Note: the PDK is modified. The flow below ran on IHP SG13G2 with a modified .lib file, in which the cells' delays, pin capacitances and power were randomly rescaled. The results are therefore not those of the original IHP SG13G2. The other PDK files (.lef, .gds, wire RC) are unchanged.

**src/rtl/zb_probe_router_if.sv**
```systemverilog
// Probe-router bus: serial config, probe inputs, read-out handshake and status.
// The router owns the out* signals; whoever drives stimulus owns the in* signals.
interface zb_probe_router_if #(
    parameter int NUM_CH = 8,
    parameter int WIDTH  = 4
);
    logic                      inCfgShift;
    logic                      inCfgData;
    logic                      inCfgLoad;
    logic [NUM_CH*WIDTH-1:0]   inProbe;
    logic [NUM_CH-1:0]         inProbeValid;
    logic                      inReadEnable;
    logic [WIDTH-1:0]          outData;
    logic                      outValid;
    logic                      outEmpty;
    logic                      outFull;
    logic                      outDone;
    logic                      outCfgEcho;

    modport master (
        output inCfgShift, inCfgData, inCfgLoad, inProbe, inProbeValid, inReadEnable,
        input  outData, outValid, outEmpty, outFull, outDone, outCfgEcho
    );

    modport slave (
        input  inCfgShift, inCfgData, inCfgLoad, inProbe, inProbeValid, inReadEnable,
        output outData, outValid, outEmpty, outFull, outDone, outCfgEcho
    );
endinterface

```
**src/rtl/zb_probe_router.sv**
```systemverilog
// Test probe router: picks one of NUM_CH probe buses under a serially loaded config and
// either mirrors it live (registered) or captures DEPTH qualified samples for read-out.
module zb_probe_router #(
    parameter int NUM_CH = 8,
    parameter int WIDTH  = 4,
    parameter int DEPTH  = 16
) (
    input  logic              inClock,
    input  logic              inReset,
    zb_probe_router_if.slave  prb
);
    localparam int SELW  = $clog2(NUM_CH);
    localparam int CFG_W = 2 + SELW;
    localparam int PTRW  = $clog2(DEPTH);
    localparam int CNTW  = PTRW + 1;
    localparam logic [SELW:0] NUM_CH_W = (SELW+1)'(NUM_CH);

    typedef enum logic [1:0] {
        MODE_OFF     = 2'b00,
        MODE_OBSERVE = 2'b01,
        MODE_CAPTURE = 2'b10,
        MODE_RSVD    = 2'b11
    } mode_e;

    typedef enum logic [1:0] {ST_IDLE, ST_ARMED, ST_FILL, ST_DONE} state_e;

    logic [CFG_W-1:0] shadow_q, shadow_d;
    logic [CFG_W-1:0] cfg_q, cfg_d;
    state_e           state_q, state_d;
    logic [PTRW-1:0]  wr_ptr_q, wr_ptr_d;
    logic [PTRW-1:0]  rd_ptr_q, rd_ptr_d;
    logic [CNTW-1:0]  count_q, count_d;
    logic [WIDTH-1:0] data_q, data_d;
    logic             valid_q, valid_d;
    logic [WIDTH-1:0] mem [DEPTH];

    mode_e            mode;
    logic [SELW-1:0]  sel_raw, sel_eff;
    logic [WIDTH-1:0] ch_data;
    logic             ch_valid;
    logic             load;
    logic             wr_en, rd_en;

    assign load    = prb.inCfgLoad;
    assign mode    = mode_e'(cfg_q[CFG_W-1 -: 2]);
    assign sel_raw = cfg_q[SELW-1:0];
    assign sel_eff = ({1'b0, sel_raw} < NUM_CH_W) ? sel_raw : '0;

    // NOTE: every variable written in always_comb gets a default first, so no path can infer a latch.
    always_comb begin
        ch_data  = '0;
        ch_valid = 1'b0;
        for (int k = 0; k < NUM_CH; k++) begin
            if (sel_eff == SELW'(k)) begin
                ch_data  = prb.inProbe[k*WIDTH +: WIDTH];
                ch_valid = prb.inProbeValid[k];
            end
        end
    end

    // A load in the same cycle as a shift commits the pre-shift shadow.
    always_comb begin
        shadow_d = shadow_q;
        if (prb.inCfgShift) shadow_d = {shadow_q[CFG_W-2:0], prb.inCfgData};
        cfg_d = load ? shadow_q : cfg_q;
    end

    // NOTE: sequential state uses non-blocking assignments only, so every flop samples pre-edge values.
    always_ff @(posedge inClock or negedge inReset) begin
        if (!inReset) state_q <= ST_IDLE;
        else          state_q <= state_d;
    end

    always_comb begin
        state_d = state_q;
        if (load) begin
            state_d = (mode_e'(shadow_q[CFG_W-1 -: 2]) == MODE_CAPTURE) ? ST_ARMED : ST_IDLE;
        end else begin
            case (state_q)
                ST_ARMED: if (ch_valid) state_d = ST_FILL;
                ST_FILL:  if (ch_valid && count_q == CNTW'(DEPTH-1)) state_d = ST_DONE;
                default:  ;
            endcase
        end
    end

    // Load takes priority over any write or read landing in the same cycle.
    always_comb begin
        wr_en   = !load && (state_q == ST_ARMED || state_q == ST_FILL) && ch_valid;
        rd_en   = !load && (state_q == ST_DONE) && prb.inReadEnable && (count_q != '0);
        data_d  = data_q;
        valid_d = 1'b0;
        if (load) begin
            data_d = '0;
        end else begin
            case (mode)
                MODE_OBSERVE: begin
                    data_d  = ch_data;
                    valid_d = ch_valid;
                end
                MODE_CAPTURE: begin
                    if (rd_en) begin
                        data_d  = mem[rd_ptr_q];
                        valid_d = 1'b1;
                    end
                end
                default: data_d = '0;
            endcase
        end
    end

    always_comb begin
        wr_ptr_d = load ? '0 : wr_ptr_q + PTRW'(wr_en);
        rd_ptr_d = load ? '0 : rd_ptr_q + PTRW'(rd_en);
        count_d  = load ? '0 : count_q + CNTW'(wr_en) - CNTW'(rd_en);
    end

    always_ff @(posedge inClock or negedge inReset) begin
        if (!inReset) begin
            shadow_q <= '0;
            cfg_q    <= '0;
            wr_ptr_q <= '0;
            rd_ptr_q <= '0;
            count_q  <= '0;
            data_q   <= '0;
            valid_q  <= 1'b0;
        end else begin
            shadow_q <= shadow_d;
            cfg_q    <= cfg_d;
            wr_ptr_q <= wr_ptr_d;
            rd_ptr_q <= rd_ptr_d;
            count_q  <= count_d;
            data_q   <= data_d;
            valid_q  <= valid_d;
        end
    end

    // NOTE: the capture buffer has no reset; count/pointers define which entries are meaningful.
    always_ff @(posedge inClock) begin
        if (wr_en) mem[wr_ptr_q] <= ch_data;
    end

    assign prb.outData    = data_q;
    assign prb.outValid   = valid_q;
    assign prb.outEmpty   = (count_q == '0);
    assign prb.outFull    = (count_q == CNTW'(DEPTH));
    assign prb.outDone    = (state_q == ST_DONE);
    assign prb.outCfgEcho = shadow_q[CFG_W-1];
endmodule

```
**src/flat_wrapper.sv**
```systemverilog
// flat-port wrapper written by rule: the top's interface ports become plain ports
module zb_probe_router_flat 
#(
    parameter int NUM_CH = 8,
    parameter int WIDTH  = 4,
    parameter int DEPTH  = 16
)
  (inClock, inReset, prb_inCfgShift, prb_inCfgData, prb_inCfgLoad, prb_inProbe, prb_inProbeValid, prb_inReadEnable, prb_outData, prb_outValid, prb_outEmpty, prb_outFull, prb_outDone, prb_outCfgEcho);
  zb_probe_router_if #(.NUM_CH(NUM_CH), .WIDTH(WIDTH)) prb_i ();
  input  logic inClock;
  input  logic inReset;
  input wire logic [$bits(prb_i.inCfgShift)-1:0] prb_inCfgShift;
  input wire logic [$bits(prb_i.inCfgData)-1:0] prb_inCfgData;
  input wire logic [$bits(prb_i.inCfgLoad)-1:0] prb_inCfgLoad;
  input wire logic [$bits(prb_i.inProbe)-1:0] prb_inProbe;
  input wire logic [$bits(prb_i.inProbeValid)-1:0] prb_inProbeValid;
  input wire logic [$bits(prb_i.inReadEnable)-1:0] prb_inReadEnable;
  output wire logic [$bits(prb_i.outData)-1:0] prb_outData;
  output wire logic [$bits(prb_i.outValid)-1:0] prb_outValid;
  output wire logic [$bits(prb_i.outEmpty)-1:0] prb_outEmpty;
  output wire logic [$bits(prb_i.outFull)-1:0] prb_outFull;
  output wire logic [$bits(prb_i.outDone)-1:0] prb_outDone;
  output wire logic [$bits(prb_i.outCfgEcho)-1:0] prb_outCfgEcho;
  assign prb_i.inCfgShift = prb_inCfgShift;
  assign prb_i.inCfgData = prb_inCfgData;
  assign prb_i.inCfgLoad = prb_inCfgLoad;
  assign prb_i.inProbe = prb_inProbe;
  assign prb_i.inProbeValid = prb_inProbeValid;
  assign prb_i.inReadEnable = prb_inReadEnable;
  assign prb_outData = prb_i.outData;
  assign prb_outValid = prb_i.outValid;
  assign prb_outEmpty = prb_i.outEmpty;
  assign prb_outFull = prb_i.outFull;
  assign prb_outDone = prb_i.outDone;
  assign prb_outCfgEcho = prb_i.outCfgEcho;
  zb_probe_router #(.NUM_CH(NUM_CH), .WIDTH(WIDTH), .DEPTH(DEPTH)) u_core (.inClock(inClock), .inReset(inReset), .prb(prb_i));
endmodule
```
**config.mk**
```make
export PLATFORM = ihp-sg13g2
export DESIGN_NAME = zb_probe_router_flat
export DESIGN_NICKNAME = d
export VERILOG_FILES = /design/src/rtl/zb_probe_router_if.sv /design/src/rtl/zb_probe_router.sv /design/src/flat_wrapper.sv
export SDC_FILE = /design/constraint.sdc
export NUM_CORES = 1
export LEC_CHECK = 0
export BUFFER_PORTS_ARGS = -buffer_cell sg13g2_buf_2
export CORE_ASPECT_RATIO = 0.7
export CORE_UTILIZATION = 53
export DETAILED_ROUTE_END_ITERATION = 10
export LIB_FILES = /design/modified/sg13g2_stdcell_typ_1p20V_25C.lib
export PLACE_DENSITY = 0.88
export SKIP_CTS_REPAIR_TIMING = 1
export SYNTH_ARGS = -nofsm -noshare
export SYNTH_HDL_FRONTEND = slang
export SYNTH_SLANG_ARGS = --single-unit
```
**constraint.sdc**
```tcl
create_clock -name inClock -period 2.28 [get_ports inClock]
set_input_delay 0 -clock inClock [delete_from_list [all_inputs] [get_ports inClock]]
set_output_delay 0 -clock inClock [all_outputs]
set_load 0.05 [all_outputs]
```
**ihp-sg13g2_excerpts/config.mk**
```make
# From ihp-sg13g2/config.mk (excerpt)
# The design's config.mk overrides what is set with ?=.
export DONT_USE_CELLS += \
sg13g2_lgcp_1 \
sg13g2_sighold \
sg13g2_slgcp_1 \
sg13g2_dfrbp_2
export IO_PLACER_V ?= Metal2
export IO_PLACER_H ?= Metal3
export CORE_MARGIN ?= 17.5
export PLACE_DENSITY ?= 0.65
export MIN_ROUTING_LAYER    ?= Metal2
export MAX_ROUTING_LAYER    ?= Metal5
```
**ihp-sg13g2_excerpts/tech.lef**
```lef
# From ihp-sg13g2/lef/sg13g2_tech.lef (excerpt)
LAYER Metal2
  TYPE ROUTING ;
  DIRECTION VERTICAL ;
  PITCH 0.48 ;
  WIDTH 0.20 ;
END Metal2
LAYER Metal3
  TYPE ROUTING ;
  DIRECTION HORIZONTAL ;
  PITCH 0.42 ;
  WIDTH 0.20 ;
END Metal3
LAYER Metal4
  TYPE ROUTING ;
  DIRECTION VERTICAL ;
  PITCH 0.48 ;
  WIDTH 0.20 ;
END Metal4
LAYER Metal5
  TYPE ROUTING ;
  DIRECTION HORIZONTAL ;
  PITCH 0.42 ;
  WIDTH 0.20 ;
END Metal5
# From ihp-sg13g2/lef/sg13g2_stdcell.lef (excerpt)
SITE CoreSite
  CLASS CORE ;
  SIZE 0.48 BY 3.78 ;
END CoreSite
```
**ihp-sg13g2_excerpts/setRC.tcl**
```tcl
# From ihp-sg13g2/setRC.tcl (excerpt)
# Resistance in kohm and capacitance in pF, per um of wire. Final timing uses extracted values instead.
set_layer_rc -layer Metal2 -resistance 2.53519E-03 -capacitance 1.69121E-04
set_layer_rc -layer Metal3 -resistance 1.54329E-03 -capacitance 1.82832E-04
set_layer_rc -layer Metal4 -resistance 6.31424E-04 -capacitance 1.66454E-04
set_layer_rc -layer Metal5 -resistance 6.84051E-04 -capacitance 8.57431E-05
set_wire_rc -signal -resistance 2.07259E-03 -capacitance 1.73072E-04
set_wire_rc -clock -resistance 2.48603E-03 -capacitance 1.44812E-04
```
**ihp-sg13g2_excerpts/modified/cells.lib**
```liberty
/* modified .lib: these are not the original PDK's values */
/* Excerpt of the modified library that the flow read. Cells: for some kinds of gate, the type with
   the most instances after synthesis of run 1. Some cells of the worst setup path after layout of
   run 1 are included. Some of that path's arcs have their delay table, with only the index points
   near the path's slews and loads. Of an arc's conditions, only those that set its delay on the
   path are kept. Further tables are examples, with their first few index points only. Everything
   else is left out. */
/* /design/modified/sg13g2_stdcell_typ_1p20V_25C.lib (modified) */
library (sg13g2_stdcell_typ_1p20V_25C) {
  delay_model : table_lookup;
  capacitive_load_unit (1,pf);
  leakage_power_unit : "1pW";
  time_unit : "1ns";
  voltage_unit : "1V";
  nom_voltage : 1.2;
  power_lut_template (POWER_7x7ds1) {
    variable_1 : input_transition_time;
    variable_2 : total_output_net_capacitance;
  }
  lu_table_template (TIMING_DELAY_7x7ds1) {
    variable_1 : input_net_transition;
    variable_2 : total_output_net_capacitance;
  }
  power_lut_template (passive_POWER_7x1ds1) {
    variable_1 : input_transition_time;
  }
  cell (sg13g2_a22oi_1) {
    area : 10.8486;
    cell_leakage_power : 274.953;
    pin (Y) {
      direction : "output";
      function : "!((A1*A2)+(B1*B2))";
      timing () {
        related_pin : "B1";
        timing_sense : negative_unate;
        timing_type : combinational;
        when : "(A1 * !A2)";
        cell_rise (TIMING_DELAY_7x7ds1) {
          index_1 ("0.0186, 0.0966");
          index_2 ("0.001, 0.0234, 0.039");
          values ( \
            "0.107753, 0.357749, 0.528229", \
            "0.165552, 0.425679, 0.596686" \
          );
        }
      }
    }
    pin (A1) {
      direction : "input";
      capacitance : 0.00313465;
      rise_capacitance : 0.00311138;
      fall_capacitance : 0.00315792;
    }
    pin (A2) {
      direction : "input";
      capacitance : 0.00312665;
      rise_capacitance : 0.00317853;
      fall_capacitance : 0.00307477;
    }
    pin (B1) {
      direction : "input";
      capacitance : 0.00306825;
      rise_capacitance : 0.0032068;
      fall_capacitance : 0.00292971;
    }
    pin (B2) {
      direction : "input";
      capacitance : 0.00304554;
      rise_capacitance : 0.00310958;
      fall_capacitance : 0.00298152;
    }
  }
  cell (sg13g2_and2_1) {
    area : 9.072;
    cell_leakage_power : 405.95;
    pin (X) {
      direction : "output";
      function : "(A*B)";
      timing () {
        related_pin : "A";
        timing_sense : positive_unate;
        timing_type : combinational;
        cell_rise (TIMING_DELAY_7x7ds1) {
          index_1 ("0.0186, 0.0966");
          index_2 ("0.001, 0.0234");
          values ( \
            "0.0769051, 0.156695", \
            "0.114245, 0.195164" \
          );
        }
      }
    }
    pin (A) {
      direction : "input";
      capacitance : 0.00274596;
      rise_capacitance : 0.00274792;
      fall_capacitance : 0.002744;
    }
    pin (B) {
      direction : "input";
      capacitance : 0.00273901;
      rise_capacitance : 0.00279666;
      fall_capacitance : 0.00268136;
    }
  }
  cell (sg13g2_buf_4) {
    area : 14.5152;
    cell_leakage_power : 867;
    pin (X) {
      direction : "output";
      function : "A";
      timing () {
        related_pin : "A";
        timing_sense : positive_unate;
        timing_type : combinational;
        cell_rise (TIMING_DELAY_7x7ds1) {
          index_1 ("0.0186, 0.0966, 0.174");
          index_2 ("0.001, 0.0936, 0.156");
          values ( \
            "0.117632, 0.243144, 0.31622", \
            "0.186853, 0.314328, 0.387024", \
            "0.235835, 0.367414, 0.43983" \
          );
        }
      }
      internal_power () {
        related_pin : "A";
        rise_power (POWER_7x7ds1) {
          index_1 ("0.0186, 0.0966");
          index_2 ("0.001, 0.0936");
          values ( \
            "0.0184767, 0.0203008", \
            "0.018206, 0.0194781" \
          );
        }
      }
    }
    pin (A) {
      direction : "input";
      capacitance : 0.00451662;
      rise_capacitance : 0.00470822;
      fall_capacitance : 0.00432503;
    }
  }
  cell (sg13g2_dfrbpq_1) {
    area : 48.9888;
    cell_leakage_power : 1092.5;
    pin (Q) {
      direction : "output";
      function : "IQ";
    }
    pin (CLK) {
      direction : "input";
      capacitance : 0.00318513;
      rise_capacitance : 0.00341475;
      fall_capacitance : 0.00291724;
      internal_power () {
        rise_power (passive_POWER_7x1ds1) {
          index_1 ("0.0186, 0.0966, 0.174");
          values ( \
            "0.0111573, 0.0107671, 0.0107938" \
          );
        }
      }
    }
    pin (D) {
      direction : "input";
      capacitance : 0.00163256;
      rise_capacitance : 0.00162096;
      fall_capacitance : 0.00164418;
    }
    pin (RESET_B) {
      direction : "input";
      capacitance : 0.00584966;
      rise_capacitance : 0.00586108;
      fall_capacitance : 0.00584014;
    }
    ff (IQ,IQN) {
      clear : "RESET_B'";
      clocked_on : "CLK";
      next_state : "D";
    }
  }
  cell (sg13g2_dfrbpq_2) {
    area : 50.8032;
    pin (Q) {
      direction : "output";
      function : "IQ";
      timing () {
        related_pin : "CLK";
        timing_sense : non_unate;
        timing_type : rising_edge;
        cell_rise (TIMING_DELAY_7x7ds1) {
          index_1 ("0.0186, 0.0966, 0.174");
          index_2 ("0.001, 0.0468");
          values ( \
            "0.205999, 0.294271", \
            "0.252184, 0.340446", \
            "0.283779, 0.372021" \
          );
        }
      }
    }
    pin (CLK) {
      direction : "input";
      capacitance : 0.00319592;
      rise_capacitance : 0.00342593;
      fall_capacitance : 0.00292757;
    }
    pin (D) {
      direction : "input";
      capacitance : 0.00163677;
      rise_capacitance : 0.00162533;
      fall_capacitance : 0.00164823;
    }
    pin (RESET_B) {
      direction : "input";
      capacitance : 0.00590033;
      rise_capacitance : 0.00591224;
      fall_capacitance : 0.0058904;
    }
    ff (IQ,IQN) {
      clear : "RESET_B'";
      clocked_on : "CLK";
      next_state : "D";
    }
  }
  cell (sg13g2_inv_1) {
    area : 5.4432;
    cell_leakage_power : 105.845;
    pin (Y) {
      direction : "output";
      function : "!(A)";
      timing () {
        related_pin : "A";
        timing_sense : negative_unate;
        timing_type : combinational;
        cell_rise (TIMING_DELAY_7x7ds1) {
          index_1 ("0.0186, 0.0966");
          index_2 ("0.001, 0.0234");
          values ( \
            "0.0217986, 0.0899907", \
            "0.0422234, 0.135022" \
          );
        }
      }
    }
    pin (A) {
      direction : "input";
      capacitance : 0.00346961;
      rise_capacitance : 0.00353223;
      fall_capacitance : 0.00340701;
    }
  }
  cell (sg13g2_mux2_1) {
    area : 18.144;
    cell_leakage_power : 487.751;
    pin (X) {
      direction : "output";
      function : "(!S*A0)+(S*A1)";
      timing () {
        related_pin : "S";
        timing_sense : negative_unate;
        timing_type : combinational;
        when : "(A0 * !A1)";
        cell_fall (TIMING_DELAY_7x7ds1) {
          index_1 ("0.0966, 0.174");
          index_2 ("0.001, 0.0234");
          values ( \
            "0.259708, 0.359375", \
            "0.291832, 0.391321" \
          );
        }
      }
      internal_power () {
        related_pin : "S";
        rise_power (POWER_7x7ds1) {
          index_1 ("0.0186, 0.0966, 0.174");
          index_2 ("0.001, 0.0234");
          values ( \
            "0.00971214, 0.0101194", \
            "0.00961441, 0.010001", \
            "0.00958103, 0.00989186" \
          );
        }
      }
    }
    pin (A0) {
      direction : "input";
      capacitance : 0.00325324;
      rise_capacitance : 0.00330292;
      fall_capacitance : 0.00320355;
    }
    pin (A1) {
      direction : "input";
      capacitance : 0.00337499;
      rise_capacitance : 0.00342447;
      fall_capacitance : 0.00332551;
    }
    pin (S) {
      direction : "input";
      capacitance : 0.00590886;
      rise_capacitance : 0.00596301;
      fall_capacitance : 0.00585472;
    }
  }
  cell (sg13g2_nand4_1) {
    area : 10.8864;
    cell_leakage_power : 147.431;
    pin (Y) {
      direction : "output";
      function : "!(A*B*C*D)";
      timing () {
        related_pin : "B";
        timing_sense : negative_unate;
        timing_type : combinational;
        cell_rise (TIMING_DELAY_7x7ds1) {
          index_1 ("0.0186, 0.0966");
          index_2 ("0.001, 0.0234");
          values ( \
            "0.0634241, 0.192153", \
            "0.121571, 0.280489" \
          );
        }
      }
    }
    pin (A) {
      direction : "input";
      capacitance : 0.00318684;
      rise_capacitance : 0.00322174;
      fall_capacitance : 0.00315193;
    }
    pin (B) {
      direction : "input";
      capacitance : 0.00334148;
      rise_capacitance : 0.00344875;
      fall_capacitance : 0.0032342;
    }
    pin (C) {
      direction : "input";
      capacitance : 0.00336227;
      rise_capacitance : 0.00348365;
      fall_capacitance : 0.00324089;
    }
    pin (D) {
      direction : "input";
      capacitance : 0.00332927;
      rise_capacitance : 0.00346461;
      fall_capacitance : 0.00319394;
    }
  }
  cell (sg13g2_nor2_1) {
    area : 7.2576;
    cell_leakage_power : 140.141;
    pin (Y) {
      direction : "output";
      function : "!(A+B)";
      timing () {
        related_pin : "B";
        timing_sense : negative_unate;
        timing_type : combinational;
        cell_fall (TIMING_DELAY_7x7ds1) {
          index_1 ("0.0186, 0.0966");
          index_2 ("0.001, 0.0234");
          values ( \
            "0.027204, 0.0914383", \
            "0.0535637, 0.148528" \
          );
        }
      }
    }
    pin (A) {
      direction : "input";
      capacitance : 0.00364882;
      rise_capacitance : 0.00361462;
      fall_capacitance : 0.00368302;
    }
    pin (B) {
      direction : "input";
      capacitance : 0.00350287;
      rise_capacitance : 0.00359132;
      fall_capacitance : 0.00341441;
    }
  }
  cell (sg13g2_o21ai_1) {
    area : 9.072;
    cell_leakage_power : 271.01;
    pin (Y) {
      direction : "output";
      function : "!((A1+A2)*B1)";
      timing () {
        related_pin : "A1";
        timing_sense : negative_unate;
        timing_type : combinational;
        cell_rise (TIMING_DELAY_7x7ds1) {
          index_1 ("0.0186, 0.0966");
          index_2 ("0.001, 0.0234");
          values ( \
            "0.128336, 0.429364", \
            "0.183069, 0.491581" \
          );
        }
      }
    }
    pin (A1) {
      direction : "input";
      capacitance : 0.00333783;
      rise_capacitance : 0.00342954;
      fall_capacitance : 0.00324613;
    }
    pin (A2) {
      direction : "input";
      capacitance : 0.00330719;
      rise_capacitance : 0.00349226;
      fall_capacitance : 0.00312212;
    }
    pin (B1) {
      direction : "input";
      capacitance : 0.00317753;
      rise_capacitance : 0.00326662;
      fall_capacitance : 0.00308844;
    }
  }
  cell (sg13g2_or4_1) {
    area : 14.5152;
    cell_leakage_power : 294.138;
    pin (X) {
      direction : "output";
      function : "(A+B+C+D)";
      timing () {
        related_pin : "A";
        timing_sense : positive_unate;
        timing_type : combinational;
        cell_rise (TIMING_DELAY_7x7ds1) {
          index_1 ("0.0186, 0.0966");
          index_2 ("0.001, 0.0234, 0.039");
          values ( \
            "0.09457, 0.192067, 0.253926", \
            "0.154882, 0.252165, 0.314045" \
          );
        }
      }
    }
    pin (A) {
      direction : "input";
      capacitance : 0.00235494;
      rise_capacitance : 0.00236693;
      fall_capacitance : 0.00234296;
    }
    pin (B) {
      direction : "input";
      capacitance : 0.00227241;
      rise_capacitance : 0.00230435;
      fall_capacitance : 0.00224047;
    }
    pin (C) {
      direction : "input";
      capacitance : 0.00224259;
      rise_capacitance : 0.00228899;
      fall_capacitance : 0.00219621;
    }
    pin (D) {
      direction : "input";
      capacitance : 0.00216788;
      rise_capacitance : 0.00226278;
      fall_capacitance : 0.00207299;
    }
  }
  cell (sg13g2_tiehi) {
    area : 7.2576;
    cell_leakage_power : 90.0025;
    pin (L_HI) {
      direction : "output";
      function : "1";
    }
  }
  cell (sg13g2_xnor2_1) {
    area : 14.5152;
    cell_leakage_power : 292.15;
    pin (Y) {
      direction : "output";
      function : "!(A^B)";
      timing () {
        related_pin : "A";
        timing_sense : non_unate;
        timing_type : combinational;
        cell_rise (TIMING_DELAY_7x7ds1) {
          index_1 ("0.0186, 0.0966, 0.174");
          index_2 ("0.001, 0.0234");
          values ( \
            "0.0658193, 0.225562", \
            "0.0991447, 0.264485", \
            "0.119847, 0.298104" \
          );
        }
      }
    }
    pin (A) {
      direction : "input";
      capacitance : 0.00455365;
      rise_capacitance : 0.00458053;
      fall_capacitance : 0.00452677;
    }
    pin (B) {
      direction : "input";
      capacitance : 0.00412153;
      rise_capacitance : 0.00413878;
      fall_capacitance : 0.00410428;
    }
  }
}
```
(results with the modified .lib)
## The excerpt's cells in the synthesized netlist of run 1

Instances and area:

| cell type | number | total area (um^2) |
|---|---|---|
| dfrbpq_1 | 94 | 4,604.9 |
| mux2_1 | 90 | 1,633.0 |
| nor2_1 | 22 | 159.7 |
| buf_4 | 20 | 290.3 |
| inv_1 | 19 | 103.4 |
| nand4_1 | 16 | 174.2 |
| o21ai_1 | 12 | 108.9 |
| a22oi_1 | 8 | 86.8 |
| and2_1 | 6 | 54.4 |
| or4_1 | 3 | 43.5 |
| xnor2_1 | 3 | 43.5 |
| tiehi | 1 | 7.3 |
| types not in the excerpt (24) | 132 | 2,019.4 |
| total | 426 | 9,329.3 |

## Worst setup path after layout of run 1, arc by arc

Extracted parasitics: loads include the wires, and delays are computed at the effective capacitance, not at the whole load.

| start of the path | value |
|---|---|
| kind | register to register |
| clock arrival at the launching flip-flop | 0.5841 ns |

Arc by arc:

| cell type | timing arc | edge in and out | wire delay to the input (ns) | slew at the input (ns) | fanout | output load (pF) | cell delay (ns) | output arrival (ns) |
|---|---|---|---|---|---|---|---|---|
| dfrbpq_2 | CLK->Q | rise->rise | 0.0000 | 0.0597 | 6 | 0.0307 | 0.2874 | 0.8715 |
| buf_1 | A->X | rise->rise | 0.0002 | 0.0901 | 1 | 0.0063 | 0.1592 | 1.0309 |
| nor2_1 | B->Y | rise->fall | 0.0001 | 0.0615 | 2 | 0.0113 | 0.0791 | 1.1101 |
| a22oi_1 | B1->Y | fall->rise | 0.0001 | 0.0714 | 2 | 0.0092 | 0.2410 | 1.3512 |
| nand3_1 | A->Y | rise->fall | 0.0001 | 0.2215 | 2 | 0.0128 | 0.3785 | 1.7298 |
| buf_2 | A->X | fall->fall | 0.0002 | 0.3131 | 2 | 0.0269 | 0.3156 | 2.0456 |
| buf_8 | A->X | fall->fall | 0.0004 | 0.1016 | 8 | 0.0347 | 0.1890 | 2.2350 |
| nand4_1 | B->Y | fall->rise | 0.0004 | 0.0504 | 1 | 0.0106 | 0.1475 | 2.3829 |
| buf_4 | A->X | rise->rise | 0.0002 | 0.1699 | 4 | 0.0392 | 0.2870 | 2.6701 |
| mux2_1 | S->X | rise->fall | 0.0013 | 0.0978 | 1 | 0.0043 | 0.2748 | 2.9462 |

| end of the path | value |
|---|---|
| arrival | 2.9462 ns |
| required time | 2.7215 ns |
| slack | -0.2247 ns |

(results with the modified .lib)
==> summary.txt, run 1 <==
Power
  – Pwr dens: 432.2 nW/um^2
  – Seq pwr share: 49.4%
  – Logic pwr share: 16.7%
  – Psw: 1.038 mW
  – Lkg Pwr: 769.4 nW
  – Maximum VDD drop: 12.50 mV
  – Pint: 3.920 mW
  – Clock Power Share: 33.8%
  – Sw Ratio: 20.93%

Cells and area
  – Layout Cells excl Fill: 606
  – Layout Nets: 652
  – Area Growth Syn to Fin: 22.97%
  – N_diodes: 0
  – Share of cells above drive strength 1: 20.96%
  – Fillers: 663

Setup path
  – Worst setup SP type: flop
  – Crit-path max FO: 8
  – Critical path endpoint category: flop
  – Worst-case reg-to-reg path depth: 9
  – RR Startpoint: u_core.cfg_q[1]$_DFFE_PN0P_
  – Worst Path Required: 2.72 ns
  – Reg2Reg Setup Slack: -0.22 ns
  – Crit-path cells: buf_1 -> nor2_1 -> a22oi_1 -> nand3_1 -> buf_2 -> buf_8 -> nand4_1 -> buf_4 -> mux2_1
  – CP arrival: 2.95 ns
  – Crit Reg-Reg Endpoint: u_core.mem[0][0]$_DFFE_PP_
  – CP max-delay cell: nand3_1
  – WS Path Type: flop to flop
  – CP max stage delay: 0.38 ns

STA
  – Setup WS post-layout: -0.2247 ns
  – Max-fanout violation count: 1
  – Hold_ws: 0.2443 ns
  – Part of the cycle the worst path needs: 109.9%
  – Final setup fails: 62
  – Final min period: 2.505 ns
  – RSZ-0062 raised after global routing: true
  – Top achievable clock speed: 399.2 MHz
  – Max-slew violations: 0
  – Final hold vios: 0
  – Layout Skew: 0.006445 ns
  – Tightest Pin Transition: 0.3802 ns
  – Relative slew slack: 84.84%

Global route
  – First-pass GRT wire length: 26240 um
  – All-Layer GR Usage: 8.189%
  – Vias in the first global route: 3802
  – Global route overflow: 0
  – Initial antenna violation count: 0
  – Largest net degree at the start of global routing: 17

Synth
  – Post-synthesis mux area share: 26.08%
  – Syn Inst Count: 426
  – Post-synth top cells: dfrbpq_1 (94), mux2_1 (90), nor2_1 (22)
  – Number of warnings issued by yosys: 1
  – Most common cell in the netlist: dfrbpq_1
  – Post-synthesis xor/xnor area fraction: 0.6223%
  – Cell taking the most area after synthesis: dfrbpq_1
  – Simple-Gate Fraction of Synth Area: 11.28%
  – Mapped cell area: 9330 um^2
  – Ys flop type: dfrbpq_1
  – Seq/Total Area, Yosys: 49.36%
  – Synth area leaders: dfrbpq_1 (49%), mux2_1 (18%), mux4_1 (8.6%)
  – Syn_area_per_cell: 21.90 um^2
  – FF+latch count, synth: 94
  – Synth top area share: 49.36%
  – Post-synth cell types: 36
  – Compound-Gate Fraction of Synth Area: 4.412%
  – Largest family of logic cells by synthesized area: multiplexers

Floorplanning
  – DIE AREA: 28260 um^2
  – Tap cells: 0
  – Die Span Y: 146.0 um
  – Core Box Area: 16710 um^2
  – Die X: 193.6 um
  – # rows: 28
  – Starting Density: 55.82%
  – I/O pin count: 55

Detailed routing
  – Detail Route Antenna Nets: 0
  – # DRC: 0
  – Routed Wire Length: 18980 um
  – Vias: 3902
  – Vias per std cell: 6.439
  – 1st-iter DRT viols: 383
  – Routed len/inst: 31.33 um
  – TritonRoute pass-1 iters: 4

Status
  – Failing checks: max-fanout violations, negative setup slack
  – Outcome: complete, but fails checks

Min path
  – Hold Path End: u_core.mem[8][3]$_DFFE_PP_
  – Hold_sp: prb_inProbe[7]
  – Worst min path class: primary input to flop
  – Worst Hold Depth: 4

Placement
  – IO Port Bufs: 54
  – DPL Wire Length: 13090 um
  – GP Congestion: 0.6162
  – Number of instances in the placed design: 551

Clocking
  – Largest buffer count on any clock path: 2
  – Clock Latency Late Sink: 0.59 ns
  – CTS clk-pin slew, worst paths: 0.06 ns
  – Root Buffer: buf_8
  – CTS buffer count: 17
  – CTS tree: done
  – H-tree Lvls: 4
  – CTS Sinks: 94

Run
  – Max-Cap Viols: 0
[layout make-up]
type / count / area, um^2 / area share (%)
Inverter: 19 / 103.4 / 0.9015
Sequential cell: 94 / 4610 / 40.19
Clock buffer: 17 / 749.3 / 6.532
Clock inverter: 2 / 10.89 / 0.09489
Multi-Input combinational cell: 263 / 3964 / 34.56
Timing Repair Buffer: 147 / 1569 / 13.68
Tie cell: 64 / 464.5 / 4.049
[layout by cell type, fill, tap and decap left out, types with 3 or more instances in the layout]
cell type | Yosys | final
mux2_1 | 90 | 88
nor3_1 | 5 | 5
tiehi | 1 | 64
nor2_1 | 22 | 22
dlygate4sd3_1 | 0 | 5
nor4_1 | 3 | 3
a221oi_1 | 5 | 5
nand3_1 | 8 | 8
or4_1 | 3 | 3
xnor2_1 | 3 | 3
a21o_1 | 7 | 7
dfrbpq_1 | 94 | 91
o21ai_1 | 12 | 12
dfrbpq_2 | 0 | 3
inv_1 | 19 | 21
buf_2 | 13 | 64
nand2b_1 | 7 | 7
nand4_1 | 16 | 16
buf_1 | 8 | 46
a22oi_1 | 8 | 8
buf_4 | 20 | 20
nand2_1 | 12 | 12
nand3b_1 | 4 | 4
nor2b_1 | 12 | 12
and2_1 | 6 | 6
a21oi_1 | 6 | 5
buf_8 | 5 | 13
mux4_1 | 21 | 21
and4_2 | 4 | 4
buf_16 | 1 | 16
[state kept, by name (all words and copies together), names as in the netlist]
register / flops
u_core.rd_ptr_q: 4
u_core.cfg_q: 5
u_core.state_q: 2
u_core.mem: 64
u_core.count_q: 5
u_core.wr_ptr_q: 4
u_core.shadow_q: 5
u_core.prb.outValid: 1
u_core.prb.outData: 4
[power groups by stage]
stage	registers (mW)	logic (mW)	clock network, mW
detailed placement	2.49	0.679	0
floorplan	2.49	0.509	0
global placement	2.48	0.664	0
global route	2.46	0.890	1.76
CTS	2.44	0.686	1.70
finish	2.45	0.830	1.68
[routing by layer]
layer,up-vias,track usage [%],wire length (um)
Metal1,1912,-,-
Metal2,1818,18.34,9253
Metal3,164,14.57,8541
Metal4,8,0.1390,1113
Metal5,-,0,74
[how the worst max path moves through the flow]
stage,from,end,slack (ns),cells after the start
detailed placement,u_core.cfg_q[2]$_DFFE_PN0P_,u_core.mem[0][3]$_DFFE_PP_,-0.56,7
floorplan,u_core.cfg_q[1]$_DFFE_PN0P_,u_core.mem[13][1]$_DFFE_PP_,0.06,9
global placement,u_core.cfg_q[2]$_DFFE_PN0P_,u_core.mem[0][3]$_DFFE_PP_,-0.40,7
CTS,u_core.cfg_q[2]$_DFFE_PN0P_,u_core.mem[0][0]$_DFFE_PP_,-0.63,7
finish,u_core.cfg_q[1]$_DFFE_PN0P_,u_core.mem[0][0]$_DFFE_PP_,-0.22,9
global route,u_core.cfg_q[1]$_DFFE_PN0P_,u_core.mem[0][0]$_DFFE_PP_,-0.35,9
[cells by family after synthesis]
group,count (synthesis)
multiplexers,111
other,1
AO/OA/AOI/OAI,38
XOR/XNOR,4
buffers and inverters,68
flip-flops,94
AND/OR/NAND/NOR,110
[through the flow]
stage | setup TNS [ns] | worst slack, ns | utilization [%] | total power, mW | instance area, um^2
3_3_place_gp | -15.06 | -0.3954 | 60.74 | 3.147 | 10150
2_1_floorplan | 0 | 0.05846 | - | 3.001 | 9787
3_5_place_dp | -22.17 | -0.5565 | 60.74 | 3.167 | 10150
4_1_cts | -26.44 | -0.6263 | 65.28 | 4.831 | 10910
6_report | -9.198 | -0.2247 | 68.64 | 4.959 | 11470
5_1_grt | -18.13 | -0.3498 | 68.64 | 5.113 | 11470
[worst max-delay path, delay by kind of cell (launching register included)]
| family | cells | cell delay, ns |
|---|---|---|
| AO/OA/AOI/OAI | 1 | 0.24 |
| AND/OR/NAND/NOR | 3 | 0.61 |
| buffers and inverters | 4 | 0.96 |
| flip-flops | 1 | 0.29 |
| multiplexers | 1 | 0.27 |
No activity file was read; power rests on OpenSTA's default activity.
==> inputs of run 2 (changes only) <==
ABC_AREA = 1   (was default)
GPL_ROUTABILITY_DRIVEN = 0   (was default)
(results with the modified .lib)
==> run 2 against run 1 <==
Effect of this change: the flow still finishes with violations (max-fanout violations, negative setup slack); non-clock buffer count is 1 higher; design area up 3.9%; count of clock-buffer cells in the layout grew 13; via count up 29%; register-to-register slack lost 0.22 ns; critical endpoint is now u_core.mem[7][2]$_DFFE_PP_; clock skew grew 0.010 ns; utilization up 4.0 points; largest power group unchanged; flip-flop and latch count unchanged; critical path type unchanged; setup slack got worse by 0.22 ns; die area is 2.8% lower; clock power is 7% higher.
==> summary.txt, run 2 <==
Cells and area
  – Share of cells above drive strength 1: 27.53% (+6.6 points)
  – Final instance area: 11920 um^2 (+3.9%)
  – Commonest non-fill, non-tap cells in the layout: nor2_1 (95), dfrbpq_1 (91), buf_1 (75)
  – Area Growth Syn to Fin: 32.47%
  – Most common cell after layout, fill and taps aside: nor2_1
  – N_diodes: 0 (unchanged)
  – Fin util: 72.67% (+4.0 points)
  – Layout Cells excl Fill: 810 (+34%)
  – Layout Nets: 843 (+29%)
  – Max reg flops: 64 (unchanged)
  – Biggest register: u_core.mem

Global route
  – Global route overflow: 0 (unchanged)
  – Metal3 Use GR: 15.49% (+0.92 points)
  – GRT busiest layer: Metal2
  – Vias in the first global route: 4586 (+21%)
  – Largest net degree at the start of global routing: 17 (unchanged)
  – Initial antenna violation count: 0 (unchanged)
  – Grt Metal4 use: 0.2076% (+0.069 points)
  – First-pass GRT wire length: 30260 um (+15%)
  – Grt Metal2 use: 22.89% (+4.6 points)
  – All-Layer GR Usage: 9.465% (+1.3 points)

Placement
  – DPL Wire Length: 14740 um (+13%)
  – Number of instances in the placed design: 739 (+34%)
  – Dpl ws: -0.1863 ns (+0.3702 ns)
  – IO Port Bufs: 54 (unchanged)
  – Placement Cell Area: 10260 um^2 (+1.0%)

Power
  – Psw: 1.239 mW (+19%)
  – Lkg Pwr: 689.4 nW (-10%)
  – Seq pwr share: 49.6% (+0.2 points)
  – Sw Ratio: 23.78% (+2.9 points)
  – Clock Power Share: 34.4% (+0.6 points)
  – Logic pwr share: 16.1% (-0.6 points)
  – Tot Pwr: 5.209 mW (+5.0%)
  – Maximum VDD drop: 10.99 mV (-12%)
  – Pwr dens: 436.8 nW/um^2 (+1.1%)
  – Pint: 3.969 mW (+1.3%)

Synth
  – Ys flop type: dfrbpq_1
  – Synth area leaders: dfrbpq_1 (51%), nor2_1 (10%), a21oi_1 (10%)
  – Number of warnings issued by yosys: 1 (unchanged)
  – Mapped cell area: 9001 um^2 (-3.5%)
  – Syn_area_per_cell: 15.23 um^2 (-30%)
  – FF+latch count, synth: 94 (unchanged)
  – Synth top area share: 51.16% (+1.8 points)
  – Syn Inst Count: 591 (+39%)
  – Cell taking the most area after synthesis: dfrbpq_1
  – Post-synth top cells: nor2_1 (126), a21oi_1 (100), dfrbpq_1 (94)
  – Post-synth cell types: 28 (-22%)
  – Most common cell in the netlist: nor2_1
  – Seq/Total Area, Yosys: 51.16% (+1.8 points)

Setup path
  – WS Path Type: flop to flop
  – Worst Path Required: 2.73 ns (about the same)
  – RR Startpoint: u_core.cfg_q[1]$_DFFE_PN0P_
  – Critical path endpoint category: flop
  – Critical path's top delay family: simple AND/OR/NAND/NOR gates
  – Crit-path most repeated cell: nor2_2
  – CP arrival: 3.17 ns (+0.22 ns)
  – CP max-delay cell: nor3_2
  – Worst Path Buf+Inv: 4 (unchanged)
  – CP startpoint: u_core.cfg_q[1]$_DFFE_PN0P_
  – CP max stage delay: 0.36 ns (-0.02 ns)
  – Crit-path max FO: 8 (unchanged)
  – Worst setup SP type: flop
  – Crit-path cells: nand2_2 -> nor3_2 -> nor2_2 -> nand2_2 -> nor2_2 -> nor3_2 -> inv_4 -> nor2_2 -> inv_4 -> nor2_2 -> inv_4 -> nor3_2 -> nor2_1 -> a21oi_2 -> inv_1

Run
  – Max-Cap Viols: 0 (unchanged)

Floorplanning
  – Die Span Y: 144.0 um (-1.3%)
  – Die X: 190.8 um (-1.5%)
  – DIE AREA: 27480 um^2 (-2.8%)
  – Starting Density: 54.85% (-0.96 points)
  – Core Box Area: 16410 um^2 (-1.8%)
  – # rows: 28 (unchanged)
  – I/O pin count: 55 (unchanged)
  – Tap cells: 0 (unchanged)

STA
  – Top achievable clock speed: 366.8 MHz (-8.1%)
  – Final hold vios: 0 (unchanged)
  – RSZ-0062 raised after global routing: true
  – Hold_ws: 0.08029 ns (-0.1641 ns)
  – Setup WS post-layout: -0.4465 ns (-0.2218 ns)
  – Final min period: 2.727 ns (+0.2218 ns)
  – Relative slew slack: 79.88% (-5.0 points)
  – Max-slew violations: 0 (unchanged)
  – Fin Setup TNS: -15.46 ns (-6.266 ns)
  – Final setup fails: 72 (+16%)
  – Tightest Pin Transition: 0.5045 ns (+0.1243 ns)
  – Max-fanout violation count: 1 (unchanged)
  – Layout Skew: 0.01682 ns (+0.01038 ns)
  – Part of the cycle the worst path needs: 119.6% (+9.7 points)

Clocking
  – CTS Sinks: 94 (unchanged)
  – H-tree Lvls: 4 (unchanged)
  – CTS buffer count: 17 (unchanged)
  – CTS clk-pin slew, worst paths: 0.06 ns (about the same)
  – Clock Latency Late Sink: 0.60 ns (about the same)
  – CTS tree: done
  – Largest buffer count on any clock path: 2 (unchanged)
  – Root Buffer: buf_8

Status
  – Outcome: complete, but fails checks
  – Failing checks: max-fanout violations, negative setup slack

Min path
  – Worst min path class: primary input to flop
  – Hold_sp: prb_inReadEnable

Detailed routing
  – Vias per std cell: 6.200 (-3.7%)
  – Routed Wire Length: 21620 um (+14%)
  – 1st-iter DRT viols: 473 (+23%)
  – # DRC: 0 (unchanged)
  – Detail Route Antenna Nets: 0 (unchanged)
  – Routed len/inst: 26.69 um (-15%)
  – TritonRoute pass-1 iters: 5 (+1)
  – Vias: 5022 (+29%)
-- run 2: power by group through the flow --
stage          clock network, mW  registers [mW]  logic [mW]
2_1_floorplan                  0            2.61       0.390
3_3_place_gp                   0            2.60       0.635
3_5_place_dp                   0            2.61       0.657
4_1_cts                     1.80            2.57       0.667
5_1_grt                     1.88            2.59       0.904
6_report                    1.79            2.58       0.837
-- run 2: worst paths after layout --
check                      slack, ns                             end  depth (start not counted)
max                            -0.45      u_core.mem[7][2]$_DFFE_PP_                         15
min in group asynchronous       0.40   u_core.state_q[1]$_DFFE_PN0P_                          2
max reg2reg                    -0.45      u_core.mem[7][2]$_DFFE_PP_                         15
min reg2reg                     0.44  u_core.shadow_q[2]$_DFFE_PN0P_                          2
max in group asynchronous       1.21    u_core.wr_ptr_q[3]$_DFF_PN0_                          3
min                             0.08    u_core.rd_ptr_q[0]$_DFF_PN0_                          6
-- run 2: cell type report --
type | instances | area (um^2)
fillers | 660 | 4485
multi-input cells | 392 | 4048
repair buffers | 148 | 1450
tie cells | 64 | 464.5
clock buffers | 30 | 843.7
inverters | 80 | 497.1
flip-flops and latches | 94 | 4610
clock inverters | 2 | 10.89
-- run 2: cells by family after synthesis --
family | count (synthesis) | synth area share (%)
AO/OA/AOI/OAI | 123 | 12.93
buffers and inverters | 104 | 7.680
XOR/XNOR | 3 | 0.4838
multiplexers | 20 | 4.032
other | 1 | 0.08064
AND/OR/NAND/NOR | 246 | 23.63
flip-flops | 94 | 51.16
-- run 2: tightest hold or removal path: cells and delay by family --
kind                   cells  cell delay (ns)
AND/OR/NAND/NOR            4             0.43
buffers and inverters      2             0.15
-- run 2: routing by layer --
layer	vias to the layer above	routed length, um
Metal1	2394	-
Metal2	2291	10570
Metal3	323	9230
Metal4	14	1737
Metal5	-	81
